This run uses the IHP SG13G2 PDK with a modified .lib file. The gates' delay, capacitance and power values were changed, so the results differ from those of the original IHP SG13G2. The other PDK files (.lef, .gds, wire RC) are unchanged.

**src/rtl/rr_grant_pkg.sv**
```systemverilog
// ---------------------------------------------------------------------------
// rr_grant_pkg
// Shared types and helpers for the round-robin grant controller.
//   state_e  : controller state (IDLE = no holder, GRANT = resource owned)
//   wrap_inc : priority-pointer advance with wrap at the requester count
// ---------------------------------------------------------------------------
package rr_grant_pkg;

    typedef enum logic {
        IDLE  = 1'b0,
        GRANT = 1'b1
    } state_e;

    // Next pointer position after a holder releases: one past the holder,
    // wrapping back to requester 0 after the last requester.
    function automatic int unsigned wrap_inc(input int unsigned idx,
                                             input int unsigned num);
        return (idx == num - 1) ? 0 : idx + 1;
    endfunction

endpackage

```
**src/rtl/priority_encoder.sv**
```systemverilog
// ---------------------------------------------------------------------------
// priority_encoder
// Lowest-index-first priority encoder.
//   id_vec   : input request vector
//   od_valid : at least one bit of id_vec is set
//   od_filt  : one-hot copy of the lowest set bit (zero when none)
//   od_bin   : binary index of the lowest set bit (zero when none)
// ---------------------------------------------------------------------------
module priority_encoder #(
    parameter int WIDTH   = 8,
    parameter int WIDTH_W = $clog2(WIDTH)
) (
    input  logic [WIDTH-1:0]   id_vec,
    output logic               od_valid,
    output logic [WIDTH-1:0]   od_filt,
    output logic [WIDTH_W-1:0] od_bin
);

    always_comb begin
        od_valid = |id_vec;
        od_filt  = '0;
        od_bin   = '0;
        // Scan from the top down so the lowest set bit is the last writer.
        for (int i = WIDTH - 1; i >= 0; i--) begin
            if (id_vec[i]) begin
                od_filt    = '0;
                od_filt[i] = 1'b1;
                od_bin     = WIDTH_W'(i);
            end
        end
    end

endmodule

```
**src/rtl/rr_grant_ctrl.sv**
```systemverilog
// ---------------------------------------------------------------------------
// rr_grant_ctrl
// Round-robin grant controller sharing one downstream resource among
// NUM_REQ requesters. A grant is held until the holder raises done or the
// hold limit MAX_HOLD is reached; priority then rotates past the holder and
// the next winner (if any) is granted on the same edge.
//   clk        : clock, rising-edge active
//   reset_n    : asynchronous active-low reset
//   req        : level request vector, bit i = requester i
//   done       : holder finished (only looked at while a grant is active)
//   gnt_valid  : a grant is active
//   gnt_onehot : one-hot grant, zero when idle
//   gnt_idx    : binary index of holder, zero when idle
//   timeout    : one-cycle pulse after a forced revoke
// All outputs come straight from flops.
// ---------------------------------------------------------------------------
module rr_grant_ctrl
    import rr_grant_pkg::*;
#(
    parameter int NUM_REQ   = 8,
    parameter int NUM_REQ_W = $clog2(NUM_REQ),
    parameter int MAX_HOLD  = 16,
    parameter int HOLD_W    = $clog2(MAX_HOLD + 1)
) (
    input  logic                 clk,
    input  logic                 reset_n,
    input  logic [NUM_REQ-1:0]   req,
    input  logic                 done,
    output logic                 gnt_valid,
    output logic [NUM_REQ-1:0]   gnt_onehot,
    output logic [NUM_REQ_W-1:0] gnt_idx,
    output logic                 timeout
);

    state_e               state_q, state_d;
    logic [NUM_REQ_W-1:0] ptr_q, ptr_d;
    logic [HOLD_W-1:0]    hold_cnt_q, hold_cnt_d;
    logic                 gnt_valid_q, gnt_valid_d;
    logic [NUM_REQ-1:0]   gnt_onehot_q, gnt_onehot_d;
    logic [NUM_REQ_W-1:0] gnt_idx_q, gnt_idx_d;
    logic                 timeout_q, timeout_d;

    logic [NUM_REQ_W-1:0] rot_ptr;
    logic [NUM_REQ_W-1:0] arb_ptr;
    logic [NUM_REQ-1:0]   keep_mask;
    logic [NUM_REQ-1:0]   masked;
    logic                 m_valid, a_valid;
    logic [NUM_REQ-1:0]   m_filt, a_filt;
    logic [NUM_REQ_W-1:0] m_bin, a_bin;
    logic [NUM_REQ-1:0]   win_onehot;
    logic [NUM_REQ_W-1:0] win_idx;
    logic                 at_max;
    logic                 release_evt;

    // Pointer the holder would leave behind on release.
    assign rot_ptr = NUM_REQ_W'(wrap_inc(32'(gnt_idx_q), NUM_REQ));

    // While granted, arbitration is only consumed on release, and then it
    // must already see the rotated pointer. This depends on gnt_idx_q only,
    // so done never reaches the arbiter.
    assign arb_ptr = (state_q == GRANT) ? rot_ptr : ptr_q;

    // Keep requesters at or above the pointer: req & ~((1<<ptr)-1).
    always_comb begin
        keep_mask = '0;
        for (int i = 0; i < NUM_REQ; i++) begin
            keep_mask[i] = (32'(i) >= 32'(arb_ptr));
        end
    end

    assign masked = req & keep_mask;

    priority_encoder #(
        .WIDTH   (NUM_REQ),
        .WIDTH_W (NUM_REQ_W)
    ) u_pe_masked (
        .id_vec   (masked),
        .od_valid (m_valid),
        .od_filt  (m_filt),
        .od_bin   (m_bin)
    );

    priority_encoder #(
        .WIDTH   (NUM_REQ),
        .WIDTH_W (NUM_REQ_W)
    ) u_pe_all (
        .id_vec   (req),
        .od_valid (a_valid),
        .od_filt  (a_filt),
        .od_bin   (a_bin)
    );

    // Nothing at or above the pointer: wrap to the lowest requester overall.
    assign win_onehot = m_valid ? m_filt : a_filt;
    assign win_idx    = m_valid ? m_bin  : a_bin;

    assign at_max      = (hold_cnt_q == HOLD_W'(MAX_HOLD));
    assign release_evt = done || at_max;

    always_comb begin
        state_d      = state_q;
        ptr_d        = ptr_q;
        hold_cnt_d   = hold_cnt_q;
        gnt_valid_d  = gnt_valid_q;
        gnt_onehot_d = gnt_onehot_q;
        gnt_idx_d    = gnt_idx_q;
        timeout_d    = 1'b0;

        case (state_q)
            IDLE: begin
                if (a_valid) begin
                    state_d      = GRANT;
                    gnt_valid_d  = 1'b1;
                    gnt_onehot_d = win_onehot;
                    gnt_idx_d    = win_idx;
                    hold_cnt_d   = HOLD_W'(1);
                end
            end
            GRANT: begin
                if (release_evt) begin
                    ptr_d     = rot_ptr;
                    // A done on the limit cycle counts as a normal release.
                    timeout_d = !done;
                    if (a_valid) begin
                        gnt_onehot_d = win_onehot;
                        gnt_idx_d    = win_idx;
                        hold_cnt_d   = HOLD_W'(1);
                    end else begin
                        state_d      = IDLE;
                        gnt_valid_d  = 1'b0;
                        gnt_onehot_d = '0;
                        gnt_idx_d    = '0;
                        hold_cnt_d   = '0;
                    end
                end else begin
                    // The limit value always releases, so this never wraps.
                    hold_cnt_d = hold_cnt_q + HOLD_W'(1);
                end
            end
            default: state_d = IDLE;
        endcase
    end

    always_ff @(posedge clk or negedge reset_n) begin
        if (!reset_n) begin
            state_q      <= IDLE;
            ptr_q        <= '0;
            hold_cnt_q   <= '0;
            gnt_valid_q  <= 1'b0;
            gnt_onehot_q <= '0;
            gnt_idx_q    <= '0;
            timeout_q    <= 1'b0;
        end else begin
            state_q      <= state_d;
            ptr_q        <= ptr_d;
            hold_cnt_q   <= hold_cnt_d;
            gnt_valid_q  <= gnt_valid_d;
            gnt_onehot_q <= gnt_onehot_d;
            gnt_idx_q    <= gnt_idx_d;
            timeout_q    <= timeout_d;
        end
    end

    assign gnt_valid  = gnt_valid_q;
    assign gnt_onehot = gnt_onehot_q;
    assign gnt_idx    = gnt_idx_q;
    assign timeout    = timeout_q;

endmodule

```
**config.mk**
```make
export PLATFORM = ihp-sg13g2
export DESIGN_NAME = rr_grant_ctrl
export DESIGN_NICKNAME = d
export VERILOG_FILES = /design/src/rtl/rr_grant_pkg.sv /design/src/rtl/priority_encoder.sv /design/src/rtl/rr_grant_ctrl.sv
export SDC_FILE = /design/constraint.sdc
export NUM_CORES = 1
export LEC_CHECK = 0
export ABC_AREA = 1
export BUFFER_PORTS_ARGS = -buffer_cell sg13g2_buf_2
export CORE_UTILIZATION = 45
export CTS_CLUSTER_SIZE = 7
export DETAILED_ROUTE_END_ITERATION = 8
export LIB_FILES = /design/modified/sg13g2_stdcell_typ_1p20V_25C.lib
export PLACE_DENSITY = 0.7
export SYNTH_ARGS = -nofsm -noshare
export SYNTH_HDL_FRONTEND = slang
export SYNTH_SLANG_ARGS = --single-unit
```
**constraint.sdc**
```tcl
create_clock -name clk -period 1.1 [get_ports clk]
set_input_delay 0.11 -clock clk [delete_from_list [all_inputs] [get_ports clk]]
set_output_delay 0.11 -clock clk [all_outputs]
set_load 0.005 [all_outputs]
```
**ihp-sg13g2_excerpts/config.mk**
```make
# Some lines of ihp-sg13g2/config.mk
# A value set with ?= is a default, which the design's own settings replace.
export DONT_USE_CELLS += \
sg13g2_lgcp_1 \
sg13g2_sighold \
sg13g2_slgcp_1 \
sg13g2_dfrbp_2
export MIN_ROUTING_LAYER    ?= Metal2
export MAX_ROUTING_LAYER    ?= Metal5
```
**ihp-sg13g2_excerpts/tech.lef**
```lef
# Some lines of ihp-sg13g2/lef/sg13g2_tech.lef
LAYER Metal2
  TYPE ROUTING ;
  DIRECTION VERTICAL ;
  PITCH 0.48 ;
  WIDTH 0.20 ;
END Metal2
LAYER Metal3
  TYPE ROUTING ;
  DIRECTION HORIZONTAL ;
  PITCH 0.42 ;
  WIDTH 0.20 ;
END Metal3
LAYER Metal4
  TYPE ROUTING ;
  DIRECTION VERTICAL ;
  PITCH 0.48 ;
  WIDTH 0.20 ;
END Metal4
LAYER Metal5
  TYPE ROUTING ;
  DIRECTION HORIZONTAL ;
  PITCH 0.42 ;
  WIDTH 0.20 ;
END Metal5
# Some lines of ihp-sg13g2/lef/sg13g2_stdcell.lef
SITE CoreSite
  CLASS CORE ;
  SIZE 0.48 BY 3.78 ;
END CoreSite
```
**ihp-sg13g2_excerpts/setRC.tcl**
```tcl
# Some lines of ihp-sg13g2/setRC.tcl
# kohm/um and pF/um, for estimates until the routed wires are extracted.
set_layer_rc -layer Metal2 -resistance 2.53519E-03 -capacitance 1.69121E-04
set_layer_rc -layer Metal3 -resistance 1.54329E-03 -capacitance 1.82832E-04
set_layer_rc -layer Metal4 -resistance 6.31424E-04 -capacitance 1.66454E-04
set_layer_rc -layer Metal5 -resistance 6.84051E-04 -capacitance 8.57431E-05
set_wire_rc -signal -resistance 2.07259E-03 -capacitance 1.73072E-04
set_wire_rc -clock -resistance 2.48603E-03 -capacitance 1.44812E-04
```
**ihp-sg13g2_excerpts/modified/cells.lib**
```liberty
/* modified .lib (not the original values) */
/* Excerpt of the modified library that the flow read. It holds, for a selection of cell families,
   the type with the most instances after synthesis. It also covers part of the worst setup path
   after layout. Delay tables are given for some arcs of that path, cut to the rows and columns near
   its slews and loads. The other tables are samples, cut to their first index points. Everything
   else is left out. */
/* /design/modified/sg13g2_stdcell_typ_1p20V_25C.lib (modified) */
library (sg13g2_stdcell_typ_1p20V_25C) {
  delay_model : table_lookup;
  capacitive_load_unit (1,pf);
  leakage_power_unit : "1pW";
  time_unit : "1ns";
  voltage_unit : "1V";
  input_threshold_pct_fall : 50;
  input_threshold_pct_rise : 50;
  nom_voltage : 1.2;
  output_threshold_pct_fall : 50;
  output_threshold_pct_rise : 50;
  slew_lower_threshold_pct_fall : 20;
  slew_lower_threshold_pct_rise : 20;
  slew_upper_threshold_pct_fall : 80;
  slew_upper_threshold_pct_rise : 80;
  power_lut_template (POWER_7x7ds1) {
    variable_1 : input_transition_time;
    variable_2 : total_output_net_capacitance;
  }
  lu_table_template (TIMING_DELAY_7x7ds1) {
    variable_1 : input_net_transition;
    variable_2 : total_output_net_capacitance;
  }
  power_lut_template (passive_POWER_7x1ds1) {
    variable_1 : input_transition_time;
  }
  cell (sg13g2_a21oi_1) {
    area : 9.072;
    cell_leakage_power : 109.898;
    pin (Y) {
      direction : "output";
      function : "!((A1*A2)+B1)";
      timing () {
        related_pin : "A1";
        timing_sense : negative_unate;
        timing_type : combinational;
        cell_rise (TIMING_DELAY_7x7ds1) {
          index_1 ("0.0186, 0.0966");
          index_2 ("0.001, 0.0234");
          values ( \
            "0.0440956, 0.167981", \
            "0.0682889, 0.198492" \
          );
        }
      }
    }
    pin (A1) {
      direction : "input";
      capacitance : 0.00289336;
    }
    pin (A2) {
      direction : "input";
      capacitance : 0.00292751;
    }
    pin (B1) {
      direction : "input";
      capacitance : 0.00276316;
    }
  }
  cell (sg13g2_and3_1) {
    area : 12.7008;
    cell_leakage_power : 174.528;
    pin (X) {
      direction : "output";
      function : "(A*B*C)";
      timing () {
        related_pin : "A";
        timing_sense : positive_unate;
        timing_type : combinational;
        cell_rise (TIMING_DELAY_7x7ds1) {
          index_1 ("0.0186, 0.0966, 0.174");
          index_2 ("0.001, 0.0234, 0.039");
          values ( \
            "0.0665263, 0.122476, 0.155009", \
            "0.090058, 0.146385, 0.179131", \
            "0.107188, 0.164651, 0.197413" \
          );
        }
      }
    }
    pin (A) {
      direction : "input";
      capacitance : 0.0019525;
    }
    pin (B) {
      direction : "input";
      capacitance : 0.0019361;
    }
    pin (C) {
      direction : "input";
      capacitance : 0.00194231;
    }
  }
  cell (sg13g2_buf_16) {
    area : 45.36;
    cell_leakage_power : 2299.75;
    pin (X) {
      direction : "output";
      function : "A";
      timing () {
        related_pin : "A";
        timing_sense : positive_unate;
        timing_type : combinational;
        cell_rise (TIMING_DELAY_7x7ds1) {
          index_1 ("0.0186, 0.0966, 0.174");
          index_2 ("0.001, 0.3744");
          values ( \
            "0.0481339, 0.11175", \
            "0.0805046, 0.145147", \
            "0.101502, 0.167879" \
          );
        }
      }
    }
    pin (A) {
      direction : "input";
      capacitance : 0.0134694;
    }
  }
  cell (sg13g2_dfrbpq_1) {
    area : 48.9888;
    cell_leakage_power : 663.671;
    pin (Q) {
      direction : "output";
      function : "IQ";
    }
    pin (CLK) {
      direction : "input";
      capacitance : 0.00240962;
      internal_power () {
        rise_power (passive_POWER_7x1ds1) {
          index_1 ("0.0186, 0.0966, 0.174");
          values ( \
            "0.00651761, 0.00628969, 0.00630527" \
          );
        }
      }
    }
    pin (D) {
      direction : "input";
      capacitance : 0.00123507;
    }
    pin (RESET_B) {
      direction : "input";
      capacitance : 0.00442539;
    }
    ff (IQ,IQN) {
      clear : "RESET_B'";
      clocked_on : "CLK";
      next_state : "D";
    }
  }
  cell (sg13g2_dfrbpq_2) {
    area : 50.8032;
    pin (Q) {
      direction : "output";
      function : "IQ";
      timing () {
        related_pin : "CLK";
        timing_sense : non_unate;
        timing_type : rising_edge;
        cell_rise (TIMING_DELAY_7x7ds1) {
          index_1 ("0.0186, 0.0966");
          index_2 ("0.001, 0.0468, 0.078");
          values ( \
            "0.12226, 0.174649, 0.206447", \
            "0.14967, 0.202053, 0.233827" \
          );
        }
      }
    }
    pin (CLK) {
      direction : "input";
      capacitance : 0.00241778;
    }
    pin (D) {
      direction : "input";
      capacitance : 0.00123825;
    }
    pin (RESET_B) {
      direction : "input";
      capacitance : 0.00446373;
    }
    ff (IQ,IQN) {
      clear : "RESET_B'";
      clocked_on : "CLK";
      next_state : "D";
    }
  }
  cell (sg13g2_inv_1) {
    area : 5.4432;
    cell_leakage_power : 92.6147;
    pin (Y) {
      direction : "output";
      function : "!(A)";
      timing () {
        related_pin : "A";
        timing_sense : negative_unate;
        timing_type : combinational;
        cell_fall (TIMING_DELAY_7x7ds1) {
          index_1 ("0.0186, 0.0966, 0.174");
          index_2 ("0.001, 0.0234, 0.039");
          values ( \
            "0.0133221, 0.0483393, 0.0714274", \
            "0.0265884, 0.0789595, 0.104173", \
            "0.0337726, 0.10177, 0.131435" \
          );
        }
      }
    }
    pin (A) {
      direction : "input";
      capacitance : 0.00318287;
    }
  }
  cell (sg13g2_mux2_1) {
    area : 18.144;
    cell_leakage_power : 512.385;
    pin (X) {
      direction : "output";
      function : "(!S*A0)+(S*A1)";
      timing () {
        related_pin : "A0";
        timing_sense : positive_unate;
        timing_type : combinational;
        cell_rise (TIMING_DELAY_7x7ds1) {
          index_1 ("0.0186, 0.0966");
          index_2 ("0.001, 0.0234");
          values ( \
            "0.0800954, 0.151691", \
            "0.1161, 0.188033" \
          );
        }
      }
    }
    pin (A0) {
      direction : "input";
      capacitance : 0.00278055;
    }
    pin (A1) {
      direction : "input";
      capacitance : 0.00288461;
    }
    pin (S) {
      direction : "input";
      capacitance : 0.00505031;
    }
  }
  cell (sg13g2_nand2_1) {
    area : 7.2576;
    cell_leakage_power : 84.4954;
    pin (Y) {
      direction : "output";
      function : "!(A*B)";
      internal_power () {
        related_pin : "B";
        rise_power (POWER_7x7ds1) {
          index_1 ("0.0186, 0.0966, 0.174");
          index_2 ("0.001, 0.0234");
          values ( \
            "0.00118925, 0.0012792", \
            "0.00109625, 0.00119621", \
            "0.00116717, 0.00115861" \
          );
        }
      }
    }
    pin (A) {
      direction : "input";
      capacitance : 0.00297251;
    }
    pin (B) {
      direction : "input";
      capacitance : 0.00306746;
    }
  }
  cell (sg13g2_nand2_2) {
    area : 10.8864;
    pin (Y) {
      direction : "output";
      function : "!(A*B)";
      timing () {
        related_pin : "A";
        timing_sense : negative_unate;
        timing_type : combinational;
        cell_fall (TIMING_DELAY_7x7ds1) {
          index_1 ("0.0186, 0.0966, 0.174");
          index_2 ("0.001, 0.0468");
          values ( \
            "0.0235951, 0.109214", \
            "0.0413646, 0.144402", \
            "0.0513905, 0.174967" \
          );
        }
      }
    }
    pin (A) {
      direction : "input";
      capacitance : 0.00575937;
    }
    pin (B) {
      direction : "input";
      capacitance : 0.00588452;
    }
  }
  cell (sg13g2_nor2_1) {
    area : 7.2576;
    cell_leakage_power : 83.7527;
    pin (Y) {
      direction : "output";
      function : "!(A+B)";
      timing () {
        related_pin : "B";
        timing_sense : negative_unate;
        timing_type : combinational;
        cell_rise (TIMING_DELAY_7x7ds1) {
          index_1 ("0.0186, 0.0966, 0.174");
          index_2 ("0.001, 0.0234");
          values ( \
            "0.0311905, 0.147738", \
            "0.0513201, 0.178805", \
            "0.0621933, 0.208075" \
          );
        }
      }
    }
    pin (A) {
      direction : "input";
      capacitance : 0.00301027;
    }
    pin (B) {
      direction : "input";
      capacitance : 0.00288987;
    }
  }
  cell (sg13g2_o21ai_1) {
    area : 9.072;
    cell_leakage_power : 153.234;
    pin (Y) {
      direction : "output";
      function : "!((A1+A2)*B1)";
      timing () {
        related_pin : "A1";
        timing_sense : negative_unate;
        timing_type : combinational;
        cell_rise (TIMING_DELAY_7x7ds1) {
          index_1 ("0.0186, 0.0966, 0.174");
          index_2 ("0.001, 0.0234");
          values ( \
            "0.0568153, 0.190083", \
            "0.0810461, 0.217627", \
            "0.0968014, 0.2412" \
          );
        }
      }
      internal_power () {
        related_pin : "B1";
        rise_power (POWER_7x7ds1) {
          index_1 ("0.0186, 0.0966, 0.174");
          index_2 ("0.001, 0.0234, 0.039");
          values ( \
            "0.00144996, 0.00188966, 0.00188313", \
            "0.00131865, 0.00168758, 0.00172094", \
            "0.0014456, 0.00156373, 0.00168047" \
          );
        }
      }
    }
    pin (A1) {
      direction : "input";
      capacitance : 0.00262981;
    }
    pin (A2) {
      direction : "input";
      capacitance : 0.00260567;
    }
    pin (B1) {
      direction : "input";
      capacitance : 0.00250351;
    }
  }
  cell (sg13g2_or2_1) {
    area : 9.072;
    cell_leakage_power : 196.47;
    pin (X) {
      direction : "output";
      function : "(A+B)";
      timing () {
        related_pin : "A";
        timing_sense : positive_unate;
        timing_type : combinational;
        cell_rise (TIMING_DELAY_7x7ds1) {
          index_1 ("0.0186, 0.0966, 0.174");
          index_2 ("0.001, 0.0234");
          values ( \
            "0.0366384, 0.0795216", \
            "0.0607948, 0.104018", \
            "0.0763731, 0.120162" \
          );
        }
      }
    }
    pin (A) {
      direction : "input";
      capacitance : 0.001975;
    }
    pin (B) {
      direction : "input";
      capacitance : 0.0018377;
    }
  }
  cell (sg13g2_xnor2_1) {
    area : 14.5152;
    cell_leakage_power : 249.302;
    pin (Y) {
      direction : "output";
      function : "!(A^B)";
      timing () {
        related_pin : "A";
        timing_sense : non_unate;
        timing_type : combinational;
        cell_rise (TIMING_DELAY_7x7ds1) {
          index_1 ("0.0186, 0.0966, 0.174");
          index_2 ("0.001, 0.0234, 0.039");
          values ( \
            "0.0538521, 0.184551, 0.273584", \
            "0.0811184, 0.216397, 0.30579", \
            "0.0980567, 0.243903, 0.334069" \
          );
        }
      }
    }
    pin (A) {
      direction : "input";
      capacitance : 0.00477852;
    }
    pin (B) {
      direction : "input";
      capacitance : 0.00432506;
    }
  }
}
```
(results with the modified .lib)
==> Cells and area after synthesis, for the excerpt's cell types <==
{ "synth_cells_by_type": {"columns": ["cell_type", "count", "area_um2"], "rows": [
  ["nand2_1", 31, 225.0],
  ["inv_1", 30, 163.3],
  ["o21ai_1", 26, 235.9],
  ["dfrbpq_1", 22, 1077.8],
  ["nor2_1", 19, 137.9],
  ["nand2_2", 9, 98.0],
  ["a21oi_1", 5, 45.4],
  ["buf_16", 1, 45.4],
  ["mux2_1", 1, 18.1],
  ["xnor2_1", 1, 14.5],
  ["and3_1", 1, 12.7],
  ["or2_1", 1, 9.1],
  ["other types (13)", 43, 442.6],
  ["total", 190, 2525.5]
]} }

==> Cell delays on the worst setup path of the routed design <==
With extracted wires. A load is pins plus wire; the timer also models wire resistance, so a delay can differ from the table's value at that load.
{ "layout_path_start": {"path_type": "flip-flop to flip-flop", "launch_clk_at_ns": 0.1618} }
{ "layout_arcs": {"columns": ["cell_type", "arc", "edge_in_out", "input_wire_delay_ns", "input_slew_ns", "fanout", "output_load_pF", "arc_delay_ns", "out_arrival_ns"], "rows": [
  ["dfrbpq_2", "CLK->Q", "rise->rise", 0.0000, 0.0416, 5, 0.0231, 0.1556, 0.3173],
  ["or2_1", "A->X", "rise->rise", 0.0002, 0.0429, 2, 0.0081, 0.0578, 0.3752],
  ["nand3_1", "A->Y", "rise->fall", 0.0001, 0.0277, 2, 0.0104, 0.0891, 0.4644],
  ["nand2_2", "A->Y", "fall->rise", 0.0001, 0.0919, 5, 0.0255, 0.0724, 0.5369],
  ["inv_1", "A->Y", "rise->fall", 0.0000, 0.0611, 1, 0.0041, 0.0267, 0.5636],
  ["nor2_1", "B->Y", "fall->rise", 0.0000, 0.0177, 2, 0.0095, 0.0752, 0.6388],
  ["o21ai_1", "A1->Y", "rise->fall", 0.0001, 0.0863, 2, 0.0106, 0.0964, 0.7353],
  ["nor2_2", "A->Y", "fall->rise", 0.0001, 0.0705, 5, 0.0206, 0.1035, 0.8390],
  ["nand2_2", "A->Y", "rise->fall", 0.0002, 0.0922, 5, 0.0231, 0.0896, 0.9287],
  ["o21ai_1", "A1->Y", "fall->rise", 0.0002, 0.0750, 1, 0.0057, 0.1028, 1.0317],
  ["nand2_1", "B->Y", "rise->fall", 0.0001, 0.0793, 1, 0.0053, 0.0628, 1.0946],
  ["o21ai_1", "B1->Y", "fall->rise", 0.0000, 0.0396, 1, 0.0015, 0.0292, 1.1238]
]} }
{ "layout_capture": {"arrival_time_ns": 1.1238, "required_ns": 1.1662, "path_slack_ns": 0.0423} }

(results with the modified .lib)
==> flow_summary_export.csv <==
group,metric,value,unit
run_status,status,"finished, final reports clean",
power,ir_worst_vdd,6.00,mV
floorplan,die_x,110,um
critical_path,r2r_cells,11,
placement,place_inst,228,
cells_and_area,area_delta_synth_final,17.2,%
route,firstDrtPassIters,4,
timing,finalCritPeriodShare,96.2,%
critical_path,r2r-start,"gnt_idx[0]$_DFFE_PN0P_",
critical_path,arrival,1120,ps
logic_synthesis,synthCells,190,
run,maxCapViolCount,0,
grt,top_usage_layer,"Metal2",
logic_synthesis,synth_top_cell_area_share,42.7,%
floorplan,io_pins,24,
logic_synthesis,synthTopCellsByCount,"nand2_1, inv_1, o21ai_1, dfrbpq_1, nor2_1",
critical_path,r2r_end,"gnt_onehot[1]$_DFFE_PN0P_",
timing,period_needed,1060,ps
floorplan,initial_core_util,47.3,%
timing,max_slew_margin,92.4,%
cells_and_area,nets,253,
timing,worst_pin_slew,190,ps
timing,whs,53.1,ps
min_path,min_path_type,"input port to register",
route,postRouteAntennaNets,0,
floorplan,rows,19,
clocking,cts_buffers,5,
clocking,root_buffer,"buf_4",
placement,dpl.hpwl,3810,um
cells_and_area,multi_input_comb_area,1210,um^2
clocking,clock_path_buffers,2,
route,wl,4740,um
clocking,cts.clk_slew.worst_paths,40,ps
clocking,clock_sinks,22,
critical_path,rrSetupSlack,40,ps
grt,antenna_found_initial,0,
grt,grt_util_metal3,8.85,%
cells_and_area,n_fill_cell,323,
floorplan,dieArea,12100,um^2
logic_synthesis,syn_avg_cell_area,13.3,um^2
floorplan,die_h,110,um
logic_synthesis,ys_seq_elements,22,
route,post-route-drc-count,0,
min_path,min_from,"done",
timing,slew_violations,0,
power,p_leak,231,nW
grt,grt_util_metal4,0,%
min_path,holdPathEnd,"timeout$_DFF_PN0_",
grt,use_metal2,14.7,%
cells_and_area,diodes,0,
grt,grt_max_degree,9,
grt,grt_pass1_wl,7600,um
clocking,hold_buffers,0,
critical_path,cp-end-kind,"register",
cells_and_area,regArea,1080,um^2
timing,fin_setup_tns,0,ps
timing,setup_violations,0,
route,drt_iter0_markers,67,
logic_synthesis,synth_largest_area_cell,"dfrbpq_1",
logic_synthesis,yosysSeqAreaShare,42.7,%
cells_and_area,layout-drive-gt1-share,21.9,%
logic_synthesis,ys_warn_count,1,
placement,port_buffers,23,
grt,grt_pass1_vias,1312,
timing,rsz0062_at_grt,"yes",
floorplan,core_area,5340,um^2
timing,skew,8.79,ps
clocking,clock_latency,160,ps
clocking,cts_tree,"built",
critical_path,crit_fanout,5,
logic_synthesis,yosysUniqueCellTypes,25,
critical_path,setup.worst_path.start_class,"register",
critical_path,crit_required,1170,ps
grt,grt-ovfl-total,0,
logic_synthesis,synth_nets,201,
logic_synthesis,synth.area.top_cells,"dfrbpq_1, o21ai_1, nand2_1, inv_1, nor2_1",
route,via_per_inst,5.51,
grt,grt_use_total,5.69,%
logic_synthesis,syn_area,2530,um^2
floorplan,n_tap_cell,0,
cells_and_area,final_core_util,55.4,%
timing,hold_violations,0,
placement,gp_congestion,0.530,
critical_path,critical_path_class,"register to register",
route,wl_per_cell,19.6,um
logic_synthesis,post-synth-top-count-cell,"nand2_1",
power,powerDensity,725,nW/um^2
min_path,hold_depth,2,
clocking,cts_max_level,2,
logic_synthesis,synthFlopType,"dfrbpq_1",
cells_and_area,stdcell_count,242,
timing,drv_fanout,0,
timing,max_freq,0.945,GHz
route,vias,1334,
repair_timing:
item / in CTS / in global routing
resized for setup: 0 / 5
endpoints found under the hold margin: 0 / 0
setup buffers: 0 / 7
setup endpoints to repair: 0 / 11
area by class of cell:
| class | instances | area share, % |
|---|---|---|
| clock buffer | 7 | 3.43 |
| inverter | 32 | 6.01 |
| multi-input combinational | 134 | 41.0 |
| sequential | 22 | 36.5 |
| timing repair buffer | 47 | 13.1 |
metal layers:
metal / share of wire (%) / wire length [um]
Metal5: 0 / 0
Metal4: 2.6 / 124
Metal3: 43 / 2030
Metal2: 55 / 2590
stage by stage:
step	setup WS (ps)	power, mW	area (um^2)
final	42.3	2.14	2960
after global routing	-70.5	2.34	2960
after CTS	25.6	2.10	2890
after detailed placement	42.9	1.75	2790
after global placement	45.8	1.73	2790
after floorplan	156	1.44	2530
logic make-up (layout without fill, tap and decap cells):
family	count (synthesis)	count (layout)	synth area share (%)
muxes	1	1	0.718
and+or+nand+nor	95	95	32.3
buffers and inverters	34	86	9.77
DFF	22	22	42.7
AOI/OAI and AO/OA	37	37	14.0
xor gates and xnor gates	1	1	0.575
registers in the layout, summed over array words and instances (netlist names):
name / cells
timeout: 1
state_q: 1
gnt_onehot: 8
hold_cnt_q: 5
gnt_valid: 1
gnt_idx: 3
ptr_q: 3
power by group:
part | total [mW] | switching [mW] | internal [mW]
Sequential | 0.897 | 0.0835 | 0.814
Combinational | 0.902 | 0.591 | 0.312
Clock | 0.345 | 0.166 | 0.179
Total | 2.14 | 0.840 | 1.30
cells in the final DEF, fill, tap and decap left out:
master	instances
inv_1	30
nand2_1	30
o21ai_1	26
buf_2	25
buf_1	22
dfrbpq_1	20
nor2_1	19
nand3_1	13
nand2_2	10
buf_4	7
a21oi_1	5
nand4_1	4
nand2b_1	4
a22oi_1	4
nor2_2	3
nor3_1	3
nor2b_1	3
inv_2	2
a21oi_2	2
nor3_2	2
dfrbpq_2	2
or2_1	1
xnor2_1	1
nand3b_1	1
and2_1	1
mux2_1	1
and3_1	1
critical path: stages (launching register included):
cell,delay [ps]
dfrbpq_2,160
or2_1,60
nand3_1,90
nand2_2,70
inv_1,30
nor2_1,80
o21ai_1,100
nor2_2,100
nand2_2,90
o21ai_1,100
nand2_1,60
o21ai_1,30
worst max-delay path by stage:
| stage | startpoint | slack [ps] | cells after the start | endpoint |
|---|---|---|---|---|
| final | gnt_idx[0]$_DFFE_PN0P_ | 40 | 11 | gnt_onehot[1]$_DFFE_PN0P_ |
| after detailed placement | gnt_idx[1]$_DFFE_PN0P_ | 40 | 12 | gnt_onehot[1]$_DFFE_PN0P_ |
| after global placement | req[2] | 50 | 11 | gnt_onehot[3]$_DFFE_PN0P_ |
| after global routing | gnt_idx[1]$_DFFE_PN0P_ | -70 | 13 | gnt_idx[1]$_DFFE_PN0P_ |
| after floorplan | gnt_idx[0]$_DFFE_PN0P_ | 160 | 12 | gnt_onehot[1]$_DFFE_PN0P_ |
| after CTS | gnt_idx[1]$_DFFE_PN0P_ | 30 | 12 | gnt_onehot[1]$_DFFE_PN0P_ |
No activity file was read; power rests on OpenSTA's default activity.
